[config.mk]
export PLATFORM = asap7
export DESIGN_NAME = instr_issuer
export DESIGN_NICKNAME = d
export VERILOG_FILES = /design/src/rtl/instr_pkg.sv /design/src/rtl/instr_fifo.sv /design/src/rtl/instr_issuer.sv
export SDC_FILE = /design/constraint.sdc
export NUM_CORES = 1
export LEC_CHECK = 0
export BUFFER_PORTS_ARGS = -buffer_cell BUFx4_ASAP7_75t_R
export CORE_ASPECT_RATIO = 1.5
export CORE_MARGIN = 1.5
export CORE_UTILIZATION = 55
export CORNER = TC
export CTS_CLUSTER_DIAMETER = 50
export CTS_CLUSTER_SIZE = 30
export DETAILED_ROUTE_END_ITERATION = 16
export PLACE_DENSITY = 0.76
export SLEW_MARGIN = 25
export SYNTH_ARGS = -nofsm -noshare
export SYNTH_HDL_FRONTEND = slang
export SYNTH_SLANG_ARGS = --single-unit
[constraint.sdc]
# times in ps, capacitances in fF
create_clock -name clk -period 400 [get_ports clk]
set_input_delay 60 -clock clk [delete_from_list [all_inputs] [get_ports clk]]
set_output_delay 60 -clock clk [all_outputs]
set_load 3 [all_outputs]
[src/rtl/instr_pkg.sv]
// Shared definitions for the instruction issuer: format codes, field
// positions inside the 16-bit instruction word, issuer FSM states and the
// field encoder.
package instr_pkg;

    localparam int INSTR_W = 16;

    localparam logic [1:0] FMT_R   = 2'b00;
    localparam logic [1:0] FMT_I   = 2'b01;
    localparam logic [1:0] FMT_J   = 2'b10;
    localparam logic [1:0] FMT_ILL = 2'b11;

    // Least significant bit of each field in the instruction word
    localparam int FMT_LSB = 0;   // [1:0]
    localparam int ALU_LSB = 2;   // [4:2]
    localparam int IMM_LSB = 5;   // [12:5], I format only
    localparam int RS_LSB  = 10;  // [12:10], R/J formats
    localparam int RD_LSB  = 13;  // [15:13]

    typedef enum logic [1:0] {
        ST_IDLE  = 2'd0,
        ST_ISSUE = 2'd1,
        ST_DRAIN = 2'd2,
        ST_TAIL  = 2'd3
    } issue_state_t;

    // Pack host fields into an instruction word. R/J words keep [9:5] zero;
    // I words carry the immediate in [12:5] and never look at rs.
    function automatic logic [INSTR_W-1:0] encode_instr(
        input logic [1:0] fmt,
        input logic [2:0] alu,
        input logic [2:0] rd,
        input logic [2:0] rs,
        input logic [7:0] imm
    );
        logic [INSTR_W-1:0] w;
        w = '0;
        w[FMT_LSB +: 2] = fmt;
        w[ALU_LSB +: 3] = alu;
        w[RD_LSB  +: 3] = rd;
        if (fmt == FMT_I) begin
            w[IMM_LSB +: 8] = imm;
        end else if ((fmt == FMT_R) || (fmt == FMT_J)) begin
            w[RS_LSB +: 3] = rs;
        end
        return w;
    endfunction

endpackage

[src/rtl/instr_fifo.sv]
// Circular-buffer synchronous FIFO with wrap-around pointers. Read data is
// the current head entry; push and pop may happen in the same cycle.
module instr_fifo #(
    parameter int WIDTH = 16,
    parameter int DEPTH = 4,
    localparam int AW = $clog2(DEPTH),
    localparam int CW = AW + 1
) (
    input  logic             clk,
    input  logic             reset,
    input  logic             i_push,
    input  logic [WIDTH-1:0] i_wdata,
    input  logic             i_pop,
    output logic [WIDTH-1:0] o_rdata,
    output logic             o_full,
    output logic             o_empty,
    output logic [CW-1:0]    o_count
);

    logic [WIDTH-1:0] r_mem [DEPTH];
    logic [AW-1:0]    r_wr_ptr;
    logic [AW-1:0]    r_rd_ptr;
    logic [CW-1:0]    r_count;
    logic             w_do_push;
    logic             w_do_pop;

    assign o_full    = (r_count == CW'(DEPTH));
    assign o_empty   = (r_count == '0);
    assign o_count   = r_count;
    assign o_rdata   = r_mem[r_rd_ptr];
    assign w_do_push = i_push && !o_full;
    assign w_do_pop  = i_pop && !o_empty;

    // Storage array: data only, no reset needed
    always_ff @(posedge clk) begin
        if (w_do_push) begin
            r_mem[r_wr_ptr] <= i_wdata;
        end
    end

    // Pointers and occupancy; pointers wrap naturally since DEPTH is 2^AW
    always_ff @(posedge clk or posedge reset) begin
        if (reset) begin
            r_wr_ptr <= '0;
            r_rd_ptr <= '0;
            r_count  <= '0;
        end else begin
            if (w_do_push) begin
                r_wr_ptr <= r_wr_ptr + 1'b1;
            end
            if (w_do_pop) begin
                r_rd_ptr <= r_rd_ptr + 1'b1;
            end
            unique case ({w_do_push, w_do_pop})
                2'b10:   r_count <= r_count + 1'b1;
                2'b01:   r_count <= r_count - 1'b1;
                default: r_count <= r_count;
            endcase
        end
    end

endmodule

[src/rtl/instr_issuer.sv]
// Host front end for the control unit: encodes host commands, buffers the
// words and presents them one at a time, holding each until done1/done2.
module instr_issuer
    import instr_pkg::*;
#(
    parameter int DEPTH       = 4,
    parameter int TAIL_CYCLES = 1
) (
    input  logic                     clk,
    input  logic                     reset,
    input  logic                     cmd_valid,
    output logic                     cmd_ready,
    input  logic [1:0]               cmd_fmt,
    input  logic [2:0]               cmd_alu,
    input  logic [2:0]               cmd_rd,
    input  logic [2:0]               cmd_rs,
    input  logic [7:0]               cmd_imm,
    output logic                     run,
    output logic [INSTR_W-1:0]       instruction,
    input  logic                     done1,
    input  logic                     done2,
    output logic                     busy,
    output logic [$clog2(DEPTH):0]   fifo_count,
    output logic [15:0]              issued_count,
    output logic                     err_fmt
);

    localparam logic [1:0] TAIL_LAST = 2'(TAIL_CYCLES - 1);

    issue_state_t       r_state;
    logic [1:0]         r_tail_cnt;
    logic               r_run;
    logic               r_busy;
    logic [INSTR_W-1:0] r_instr;
    logic [15:0]        r_issued;
    logic               r_err_fmt;

    logic [INSTR_W-1:0] w_enc;
    logic [INSTR_W-1:0] w_head;
    logic               w_full;
    logic               w_empty;
    logic               w_accept;
    logic               w_push;
    logic               w_tail_end;
    logic               w_pop;

    // cmd_ready depends only on registered occupancy, never on this cycle's pop
    assign cmd_ready  = !w_full;
    assign w_accept   = cmd_valid && cmd_ready;
    assign w_push     = w_accept && (cmd_fmt != FMT_ILL);
    assign w_enc      = encode_instr(cmd_fmt, cmd_alu, cmd_rd, cmd_rs, cmd_imm);
    assign w_tail_end = (r_state == ST_TAIL) && (r_tail_cnt == TAIL_LAST);
    assign w_pop      = !w_empty && ((r_state == ST_IDLE) || w_tail_end);

    instr_fifo #(
        .WIDTH (INSTR_W),
        .DEPTH (DEPTH)
    ) u_fifo (
        .clk     (clk),
        .reset   (reset),
        .i_push  (w_push),
        .i_wdata (w_enc),
        .i_pop   (w_pop),
        .o_rdata (w_head),
        .o_full  (w_full),
        .o_empty (w_empty),
        .o_count (fifo_count)
    );

    // Issue FSM: loads the head word on issue and tracks the done1/done2 handshake
    always_ff @(posedge clk or posedge reset) begin
        if (reset) begin
            r_state    <= ST_IDLE;
            r_tail_cnt <= '0;
            r_run      <= 1'b0;
            r_busy     <= 1'b0;
            r_instr    <= '0;
            r_issued   <= '0;
        end else begin
            unique case (r_state)
                ST_IDLE: begin
                    if (w_pop) begin
                        r_state <= ST_ISSUE;
                        r_run   <= 1'b1;
                        r_busy  <= 1'b1;
                        r_instr <= w_head;
                    end
                end
                ST_ISSUE: begin
                    // done1 wins if done2 arrives in the same cycle
                    if (done1) begin
                        r_state <= ST_DRAIN;
                    end
                end
                ST_DRAIN: begin
                    if (done2) begin
                        r_state    <= ST_TAIL;
                        r_tail_cnt <= '0;
                        r_issued   <= r_issued + 1'b1;
                    end
                end
                ST_TAIL: begin
                    if (w_tail_end) begin
                        if (w_pop) begin
                            r_state <= ST_ISSUE;
                            r_instr <= w_head;
                        end else begin
                            r_state <= ST_IDLE;
                            r_run   <= 1'b0;
                            r_busy  <= 1'b0;
                        end
                    end else begin
                        r_tail_cnt <= r_tail_cnt + 1'b1;
                    end
                end
                default: r_state <= ST_IDLE;
            endcase
        end
    end

    // One-cycle pulse after an illegal-format command is swallowed
    always_ff @(posedge clk or posedge reset) begin
        if (reset) begin
            r_err_fmt <= 1'b0;
        end else begin
            r_err_fmt <= w_accept && (cmd_fmt == FMT_ILL);
        end
    end

    assign run          = r_run;
    assign busy         = r_busy;
    assign instruction  = r_instr;
    assign issued_count = r_issued;
    assign err_fmt      = r_err_fmt;

endmodule

Word level (Yosys, flattened, before mapping)

Memory sizes are Yosys's and may differ from the RTL's.
Index checks and enable logic that the tools add are counted.

Bits in registers: 45
Bits in latches: 0
Bits in writable memories: 64
Bits in read-only memories: 0
Word-level logic and storage cells: 77
Memories kept: 1

Memories:

| name         | words | bits a word | rd ports | clocked after Yosys merged registers in | wr ports | line             | source |
|---|---|---|---|---|---|---|---|
| u_fifo.r_mem | 4     | 16          | 1        | 0                                       | 1        | instr_fifo.sv:20 | `logic [WIDTH-1:0] r_mem [DEPTH];` |

Add/subtract/negate cells: 6
$mul: 0
Div/mod/pow operators: 0
Magnitude comparators: 0
Eq/ne operators: 16
Shift-type cells: 0
Muxes and demuxes: 22
Bitwise operators: 0
Reductions and logical operators: 23

Operators by type and width:

| cell                                             | count |
|---|---|
| 2-to-1 mux 16 bit                                | 2 |
| case mux 16 bit (2 select lines)                 | 1 |
| adder 16 x 1 -> 16 bit, second input constant    | 1 |
| 2-to-1 mux 2 bit                                 | 6 |
| != test 2 bit, second input constant             | 6 |
| == test 2 bit, second input constant             | 5 |
| case mux 2 bit (4 select lines)                  | 1 |
| AND reduction 4 bit                              | 2 |
| logical AND 1 bit                                | 7 |
| adder 2 x 1 -> 2 bit, second input constant      | 3 |
| == test 2 x 1 -> 1 bit, second input constant    | 3 |
| zero test 2 bit                                  | 3 |
| 2-to-1 mux 1 bit                                 | 6 |
| 2-to-1 mux 3 bit                                 | 2 |
| case mux 3 bit (2 select lines)                  | 1 |
| nonzero test 2 bit                               | 3 |
| 2-to-1 mux 5 bit                                 | 1 |
| case mux 2 bit (2 select lines)                  | 1 |
| AND reduction 2 bit                              | 2 |
| adder 3 x 1 -> 3 bit, second input constant      | 1 |
| == test 3 bit, second input constant             | 1 |
| zero test 3 bit                                  | 1 |
| AND reduction 3 bit                              | 1 |
| subtractor 3 x 1 -> 3 bit, second input constant | 1 |
| other kinds (4)                                  | 6 |

Longest topological paths before layout

Gate-level depths: netlist of the first run.

Depth after elaboration: 7
Depth in mapped cells: 8
Gate-level depth less buffers: 5

Cells and area by module

A second synthesis of the first run with hierarchy kept.

Cell total of the unflattened synthesis: 573
Area total of the unflattened synthesis: 76.662 sq um

By module, submodules not included:

| module       | times used | cells an instance | area each (sq um) | sequential area each (sq um) |
|---|---|---|---|---|
| instr_fifo   | 1          | 378               | 48.522            | 21.316 |
| instr_issuer | 1          | 195               | 28.139            | 14.405 |

Least setup slack after synthesis of the first run

Ideal clock, no wire load.

Kind: reg2reg
From: register u_fifo.r_count[0], in the netlist u_fifo.o_count[0]
To: memory u_fifo.r_mem[0][12]
Library setup time: 17.8 ps
Arrival: 274.6 ps
Setup slack: 107.6 ps
Cell stages (with the launch flop): 9
Period minus slack after synthesis: 292.4 ps
Path through: DFFASRHQNx1 AND2x2 AO221x1 BUFx3 OR3x1 BUFx3 BUFx6f NAND2x1 OA21x2

Word-level cells in the longest chain between the ends: 7

Ends and longest elaborated chain:

| item                                       | line                                 | source |
|---|---|---|
| start, declared                            | instr_fifo.sv:23                     | `logic [CW-1:0] r_count;` |
| start signal, assigned                     | instr_fifo.sv:55                     | `2'b10: r_count <= r_count + 1'b1;` |
| start signal, assigned                     | instr_fifo.sv:56                     | `2'b01: r_count <= r_count - 1'b1;` |
| start signal, assigned                     | instr_fifo.sv:57                     | `default: r_count <= r_count;` |
| == test 3 bit (*)                          | instr_fifo.sv:27                     | `assign o_full = (r_count == CW'(DEPTH));` |
| zero test 1 bit (*)                        | instr_fifo.sv:31, instr_issuer.sv:48 |  |
| logical AND 1 bit                          | instr_issuer.sv:49                   | `assign w_accept = cmd_valid && cmd_ready;` |
| logical AND 1 bit                          | instr_issuer.sv:50                   | `assign w_push = w_accept && (cmd_fmt != FMT_ILL);` |
| logical AND 1 bit (*)                      | instr_fifo.sv:31                     | `assign w_do_push = i_push && !o_full;` |
| 2-to-1 mux 1 bit (*)                       | instr_fifo.sv:36                     | `if (w_do_push) begin` |
| 2-to-1 mux 1 bit (not written as such) (*) | instr_fifo.sv:37                     | `r_mem[r_wr_ptr] <= i_wdata;` |
| end, declared                              | instr_fifo.sv:20                     |  |

Mark *: on every way between the ends. The rest lies on a longest branch, timed or not.

Final worst setup path of the first run

From: register r_state[0]
To: register u_fifo.r_count[1], in the netlist u_fifo.o_count[1]

Word-level cells in the longest chain between the ends: 7
Elaborated cells on any way between the ends: 10

Ends and longest elaborated chain:

| item                                                                  | line               | source |
|---|---|---|
| start, declared                                                       | instr_issuer.sv:30 | `issue_state_t r_state;` |
| start signal, assigned                                                | instr_issuer.sv:73 | `r_state <= ST_IDLE;` |
| start signal, assigned                                                | instr_issuer.sv:83 | `r_state <= ST_ISSUE;` |
| start signal, assigned                                                | instr_issuer.sv:92 | `r_state <= ST_DRAIN;` |
| == test 2 bit                                                         | instr_issuer.sv:52 | `assign w_tail_end = (r_state == ST_TAIL) && (r_tail_cnt == TAIL_LAST);` |
| logical AND 1 bit                                                     | instr_issuer.sv:52 |  |
| logical OR 1 bit (*)                                                  | instr_issuer.sv:53 | `assign w_pop = !w_empty && ((r_state == ST_IDLE) \|\| w_tail_end);` |
| logical AND 1 bit (*)                                                 | instr_issuer.sv:53 |  |
| logical AND 1 bit (*)                                                 | instr_fifo.sv:32   | `assign w_do_pop = i_pop && !o_empty;` |
| == test 2 x 1 -> 1 bit or == test 2 bit (tied branches)               | instr_fifo.sv:54   | `unique case ({w_do_push, w_do_pop})` |
| case mux 3 bit (2 select lines) or nonzero test 2 bit (tied branches) | -                  |  |

Marks and branches as above.
A chain may end at the register's enable or synchronous reset.

==> summary.md, run 1 <==
| Metric | Value |
|---|---|
| Outcome | finished, final reports clean |
| Grt ovf | 0 |
| Yosys top cell area share | 25.3% |
| Commonest non-fill, non-tap cell in the layout | INVx1 |
| Synthesis Warnings | 1 |
| Final setup viols | 0 |
| CP max stage delay | 91 ps |
| CTS tree | built |
| Die ar. | 214 µm² |
| Die H | 17.2 µm |
| Vias | 4,751 |
| Dpl cells | 726 |
| Root Driver | BUFx4 |
| Max-cap viol count | 0 |
| Core ar. | 133 µm² |
| M4 routed wirelength | 110 µm |
| Detail Route M3 WL | 693 µm |
| Routability congestion estimate | 0.516 |
| Max_slew headroom | 39.6% |
| Final clock skew | 4.63 ps |
| Setup Buffers After CTS | 0 |
| PwrDens | 19,100 mW/mm² |
| Peak supply drop | 5740 µV |
| Share of the core filled with cells | 64.1% |
| Critical Path End Type | flop |
| Synth area leader | DFFHQNx1 |
| #FFs+latches synth | 109 |
| Worst setup path category | reg -> reg |
| Via/cell ratio | 6.40 |
| Cell family with most CP delay | compound AO/OA/AOI/OAI gates |
| Place WS | 76.0 ps |
| Clock latency on the worst-skew pair | 67 ps |
| Commonest cells after routing, fill and taps aside | 78 x INVx1, 71 x BUFx4, 64 x DFFHQNx1, 54 x AO21x1, 47 x NAND2x1 |
| WP buf/inv | 1 |
| Compound-Gate Fraction of Synth Area | 20.1% |
| Clock Pin Slew Worst Setup and Hold Paths | 30 ps |
| Largest net degree at the start of global routing | 50 |
| Routed len/inst | 1.79 µm |
| Area delta synth->final | 15.1% |
| Crit-path cells | INVx1 > AND4x2 > OAI21x1 > OA21x2 > XNOR2x2 |
| Clock sink count | 109 |
| Syn avg cell area | 0.137 µm² |
| Final net count | 657 |
| Top area cells in the synthesized netlist | DFFHQNx1 25%, DFFASRHQNx1 23%, AO21x1 6.4% |
| WL final | 1330 µm |
| Tcrit/Tclk final | 81.6% |
| Adder-cell share of the synthesized area | 0% |
| Post-Layout Cell Count | 742 |
| I/O Buffers | 62 |
| RSZ-0062 raised after global routing | false |
| Total GRT Usage | 7.72% |
| Critical Path RT | 450 ps |
| Worst-Margin Slew | 193 ps |
| Largest family of logic cells by synthesized area | compound AO/OA/AOI/OAI gates |
| First-pass GRT wire length | 2160 µm |
| WL M2 | 492 µm |
| Count of cell types in the netlist | 30 |
| Max-slew violations | 0 |
| R2R Setup Slk | 74 ps |
| Synthesized cell area | 73.9 µm² |
| Final Hold Viols | 0 |
| Final setup TNS | 0 ps |
| Starting Density | 55.7% |
| Seq/Total Area, Yosys | 48.3% |
| H-tree depth | 3 |
| Fin crit period | 326 ps |
| TritonRoute pass-1 iters | 4 |
| HP Class | in -> reg |
| Die X | 12.5 µm |
| CP max stage cell | DFFASRHQNx1 |
| Final ANT Viol Nets | 0 |
| Maximum clock rate | 3060 MHz |
| Syn Inst Count | 541 |
| Total CTS buffers | 9 |
| Fin worst setup slack | 73.6 ps |
| Residual DRC | 0 |
| ANT cells | 0 |
| Share of layout cells above drive strength 1 | 33.9% |
| Vias in the first global route | 4,388 |
| Worst-path fanout max | 18 |
| Leak | 0.0664 µW |
| Clk buf depth | 2 |
| Hold buffer count at CTS | 0 |
| Post-synthesis xor/xnor area fraction | 4.16% |
| Element type at the critical path start | flop |
| IO Pins | 63 |
| Post-CTS Resized | 0 |
| Top sig layer | M5 |
| CP Data Arrival Time | 376 ps |
| Post-synthesis simple-gate area fraction | 19.2% |
| Hpwl dp | 974 µm |
| DR iter-0 viols | 82 |
| Site Rows | 52 |
-- synth_stat cells, drive strengths merged --
| master | n |
|---|---|
| INV | 80 |
| DFFHQN | 64 |
| AO21 | 54 |
| NAND2 | 48 |
| DFFASRHQN | 45 |
| OA21 | 36 |
| AND2 | 34 |
| OA211 | 34 |
| BUF | 30 |
| NOR2 | 26 |
| XNOR2 | 19 |
| OR3 | 17 |
| AND3 | 10 |
| OR4 | 10 |
| AOI21 | 9 |
| OR2 | 8 |
| OAI21 | 5 |
| AO22 | 3 |
| OR5 | 3 |
| AND4 | 2 |
| AO221 | 1 |
| AOI221 | 1 |
| OAI22 | 1 |
| TIEHI | 1 |
-- sequential cells by signal, indices dropped and copies added (netlist names) --
signal and flops:
instruction 16, r_tail_cnt 2, busy 1, u_fifo.r_wr_ptr 2, issued_count 16, u_fifo.r_rd_ptr 2, u_fifo.o_count 3, u_fifo.r_mem 64
r_state 2, err_fmt 1
-- metal layers --
| metal | track usage, % | up-vias |
|---|---|---|
| M7 | 0 | - |
| M6 | 0 | 0 |
| M5 | 1.91 | 0 |
| M4 | 2.25 | 36 |
| M3 | 16.3 | 200 |
| M2 | 17.1 | 2618 |
| M1 | - | 1897 |
-- power breakdown --
group          switching [µW]  leakage [µW]  internal, µW
logic                     356        0.0413           405
clock network             105       0.00252          83.2
registers                 106        0.0226           570
-- kinds of logic after synthesis --
group           Yosys count
other cells               1
compound gates          144
flops                   109
buf+inv                 110
xor+xnor                 19
simple gates            158
-- worst register-to-register path, stage delays in order, from the launching register on --
cell and delay [ps]:
DFFASRHQNx1 91, INVx1 34, AND4x2 53, OAI21x1 61, OA21x2 43, XNOR2x2 29
-- per-stage QoR --
step	cell area [µm²]	hold slack (ps)	total power, µW
finish	85.1	13.9	1630
global route	85.1	9.82	1680
CTS	85.1	12.0	1630
detailed placement	83.1	58.3	1450
global placement	83.1	58.7	1440
floorplan	75.8	56.0	1330
-- cell type report --
cell class,instances,area (µm²)
fill,723,47.6
tap,104,3.03
inverter,80,3.53
clock buffer,12,1.63
timing repair buffer,67,6.77
multi-input combinational,321,32.1
sequential,109,35.7
tie,45,1.97
clock inverter,4,0.321
-- worst paths after layout --
path | startpoint | cells after the start | endpoint
min in group asynchronous | reset | 2 | issued_count[7]
hold reg to reg | instruction[7] | 1 | instruction[7]
setup reg to reg | r_state[0] | 5 | u_fifo.o_count[1]
hold / removal | cmd_valid | 2 | err_fmt
max in group asynchronous | reset | 2 | issued_count[13]
setup / recovery | r_state[0] | 5 | u_fifo.o_count[1]
(Power assumes the default switching activity.)
==> run 2: changes to the inputs <==
- clock period: 400 -> 302 ps (I/O delays scaled with it)
==> run 2 against run 1 <==
Compared with the run above: global-route usage up 0.063 points; power up 34%; register-to-register slack worse by 59 ps; clock-buffer cell count unchanged; highest routed layer unchanged.
==> summary.md, run 2 (synthesized netlist as in run 1, its figures left out) <==
| Metric | Value |
|---|---|
| Outcome | finished, final reports clean |
| Worst setup path category | reg -> reg |
| Leak | 0.0686 µW (+3.3%) |
| Share of the core filled with cells | 65.2% (+1.0 points) |
| Vias in the first global route | 4,676 (+6.6%) |
| Worst-path fanout max | 18 (unchanged) |
| Max-slew violations | 0 (unchanged) |
| Die H | 17.2 µm (unchanged) |
| Routability congestion estimate | 0.553 (+7.2%) |
| Final ANT Viol Nets | 0 (unchanged) |
| Tcrit/Tclk final | 95.1% (+13 points) |
| Critical Path RT | 352 ps (-98 ps) |
| Root Driver | BUFx4 |
| R2R Setup Slk | 15 ps (-59 ps) |
| Total GRT Usage | 7.79% (+0.063 points) |
| Final Hold Viols | 0 (unchanged) |
| Clock sink count | 109 (unchanged) |
| Element type at the critical path start | flop |
| Largest Register | u_fifo.r_mem |
| Hpwl dp | 981 µm (+0.76%) |
| Setup Buffers After CTS | 0 (unchanged) |
| Flip-flop and latch area | 35.7 µm² (unchanged) |
| Clock latency on the worst-skew pair | 66 ps (about the same) |
| DR iter-0 viols | 97 (+18%) |
| Routed len/inst | 1.76 µm (-1.5%) |
| HP Class | in -> reg |
| Core ar. | 133 µm² (unchanged) |
| Fin crit period | 287 ps (-39.2 ps) |
| CTS tree | built |
| Hold_ws | 6.02 ps (-7.88 ps) |
| Crit-path cells | INVx1 > AND4x2 > OA21x2 > AND2x2 > XNOR2x2 |
| Grt ovf | 0 (unchanged) |
| Area delta synth->final | 17.0% |
| I/O Buffers | 62 (unchanged) |
| ANT cells | 0 (unchanged) |
| Final setup viols | 0 (unchanged) |
| Commonest cells after routing, fill and taps aside | 80 x INVx1, 71 x BUFx4, 64 x DFFHQNx1, 54 x AO21x1, 47 x NAND2x1 |
| Via/cell ratio | 6.42 (+0.21%) |
| PwrDens | 25,300 mW/mm² (+32%) |
| Max reg flops | 64 (unchanged) |
| First-pass GRT wire length | 2220 µm (+2.7%) |
| RSZ-0062 raised after global routing | false |
| Start of the worst register-to-register path | r_state[0] |
| Maximum clock rate | 3480 MHz (+14%) |
| Commonest non-fill, non-tap cell in the layout | INVx1 |
| Final net count | 672 (+2.3%) |
| Starting Density | 55.7% (unchanged) |
| Reg2Reg Depth | 5 (unchanged) |
| Total CTS buffers | 9 (unchanged) |
| Die ar. | 214 µm² (unchanged) |
| Footprint of the multi-input gates | 32.1 µm² (unchanged) |
| Fill cells | 734 (+1.5%) |
| WL final | 1330 µm (+0.53%) |
| Clock Pin Slew Worst Setup and Hold Paths | 30 ps (about the same) |
| Worst setup startpoint | r_state[0] |
| Critical Path End Type | flop |
| Share of layout cells above drive strength 1 | 35.1% (+1.2 points) |
| CP Data Arrival Time | 337 ps (-39 ps) |
| Reg-to-Reg End | u_fifo.r_rd_ptr[1] |
| Peak supply drop | 7410 µV (+29%) |
| Die X | 12.5 µm (unchanged) |
| CP max stage delay | 77 ps (-13 ps) |
| Site Rows | 52 (unchanged) |
| CP endpoint | u_fifo.r_rd_ptr[1] |
| Clk buf depth | 2 (unchanged) |
| TritonRoute pass-1 iters | 3 (-1) |
| Final setup TNS | 0 ps (unchanged) |
| Vias | 4,857 (+2.2%) |
| Residual DRC | 0 (unchanged) |
| CP max stage cell | DFFASRHQNx1 |
| Max-cap viol count | 0 (unchanged) |
| Worst-Margin Slew | 192 ps (-0.763 ps) |
| IO Pins | 63 (unchanged) |
| Final clock skew | 4.85 ps (+0.219 ps) |
| H-tree depth | 3 (unchanged) |
| Max_slew headroom | 39.9% (+0.24 points) |
| Largest net degree at the start of global routing | 50 (unchanged) |
[run 2: cell types whose count changed in the layout (fill, tap and decap cells not counted), sizes merged]
cell	previous run	this run
BUF	79	94
[run 2: cell type report]
cell class / instances / area share (%)
clock buffer: 12 / 1.94
tie: 45 / 2.28
sequential: 109 / 41.3
tap: 104 / 3.51
timing repair buffer: 82 / 9.46
clock inverter: 4 / 0.270
inverter: 80 / 4.08
multi-input combinational: 321 / 37.2
[run 2: worst min-delay path by stage]
stage,startpoint,end,slack [ps],cells after the start
4_1_cts,cmd_rd[0],u_fifo.r_mem[0][13],5,2
5_1_grt,cmd_rd[0],u_fifo.r_mem[0][13],2,2
3_5_place_dp,instruction[8],instruction[8],59,1
2_1_floorplan,cmd_valid,err_fmt,47,1
3_3_place_gp,instruction[1],instruction[1],58,1
6_report,cmd_rd[0],u_fifo.r_mem[0][13],6,2
[run 2: worst max-delay path: cells and delay by family (launching register included)]
kind,cells,cell delay (ps)
DFF,1,77
AOI/OAI and AO/OA,1,53
xor gates and xnor gates,1,22
buffers and inverters,1,29
and+or+nand+nor,2,85
[run 2: metal layers]
layer,vias to the layer above,share of wire [%],wire [µm],GRT usage (%)
M2,2667,36,482,17.2
M6,0,0,0,0
M5,0,2.6,34,2.19
M4,38,8.4,112,2.10
M7,-,0,0,0
M1,1927,-,-,-
M3,225,53,704,16.4
[run 2: per-stage QoR]
stage          cells  cell area (µm²)  total power, µW  worst slack (ps)
2_1_floorplan    585             75.8             1770              9.62
3_3_place_gp     740             84.5             1940              25.2
3_5_place_dp     740             84.5             1960              17.8
4_1_cts          757             86.5             2190              14.7
5_1_grt          757             86.5             2260              6.36
6_report         757             86.5             2180              14.8
[run 2: repair_timing]
item | CTS | global route
hold buffers | 1 | 0
endpoints found under the hold margin | 1 | 0
resized for setup | 0 | 0
[run 2: where the power goes]
part	internal, µW	switching [µW]	total (µW)	leakage (µW)
sequential	755	127	882	0.0226
clock	111	134	244	0.00244
combinational	564	494	1060	0.0435
total	1430	755	2180	0.0686
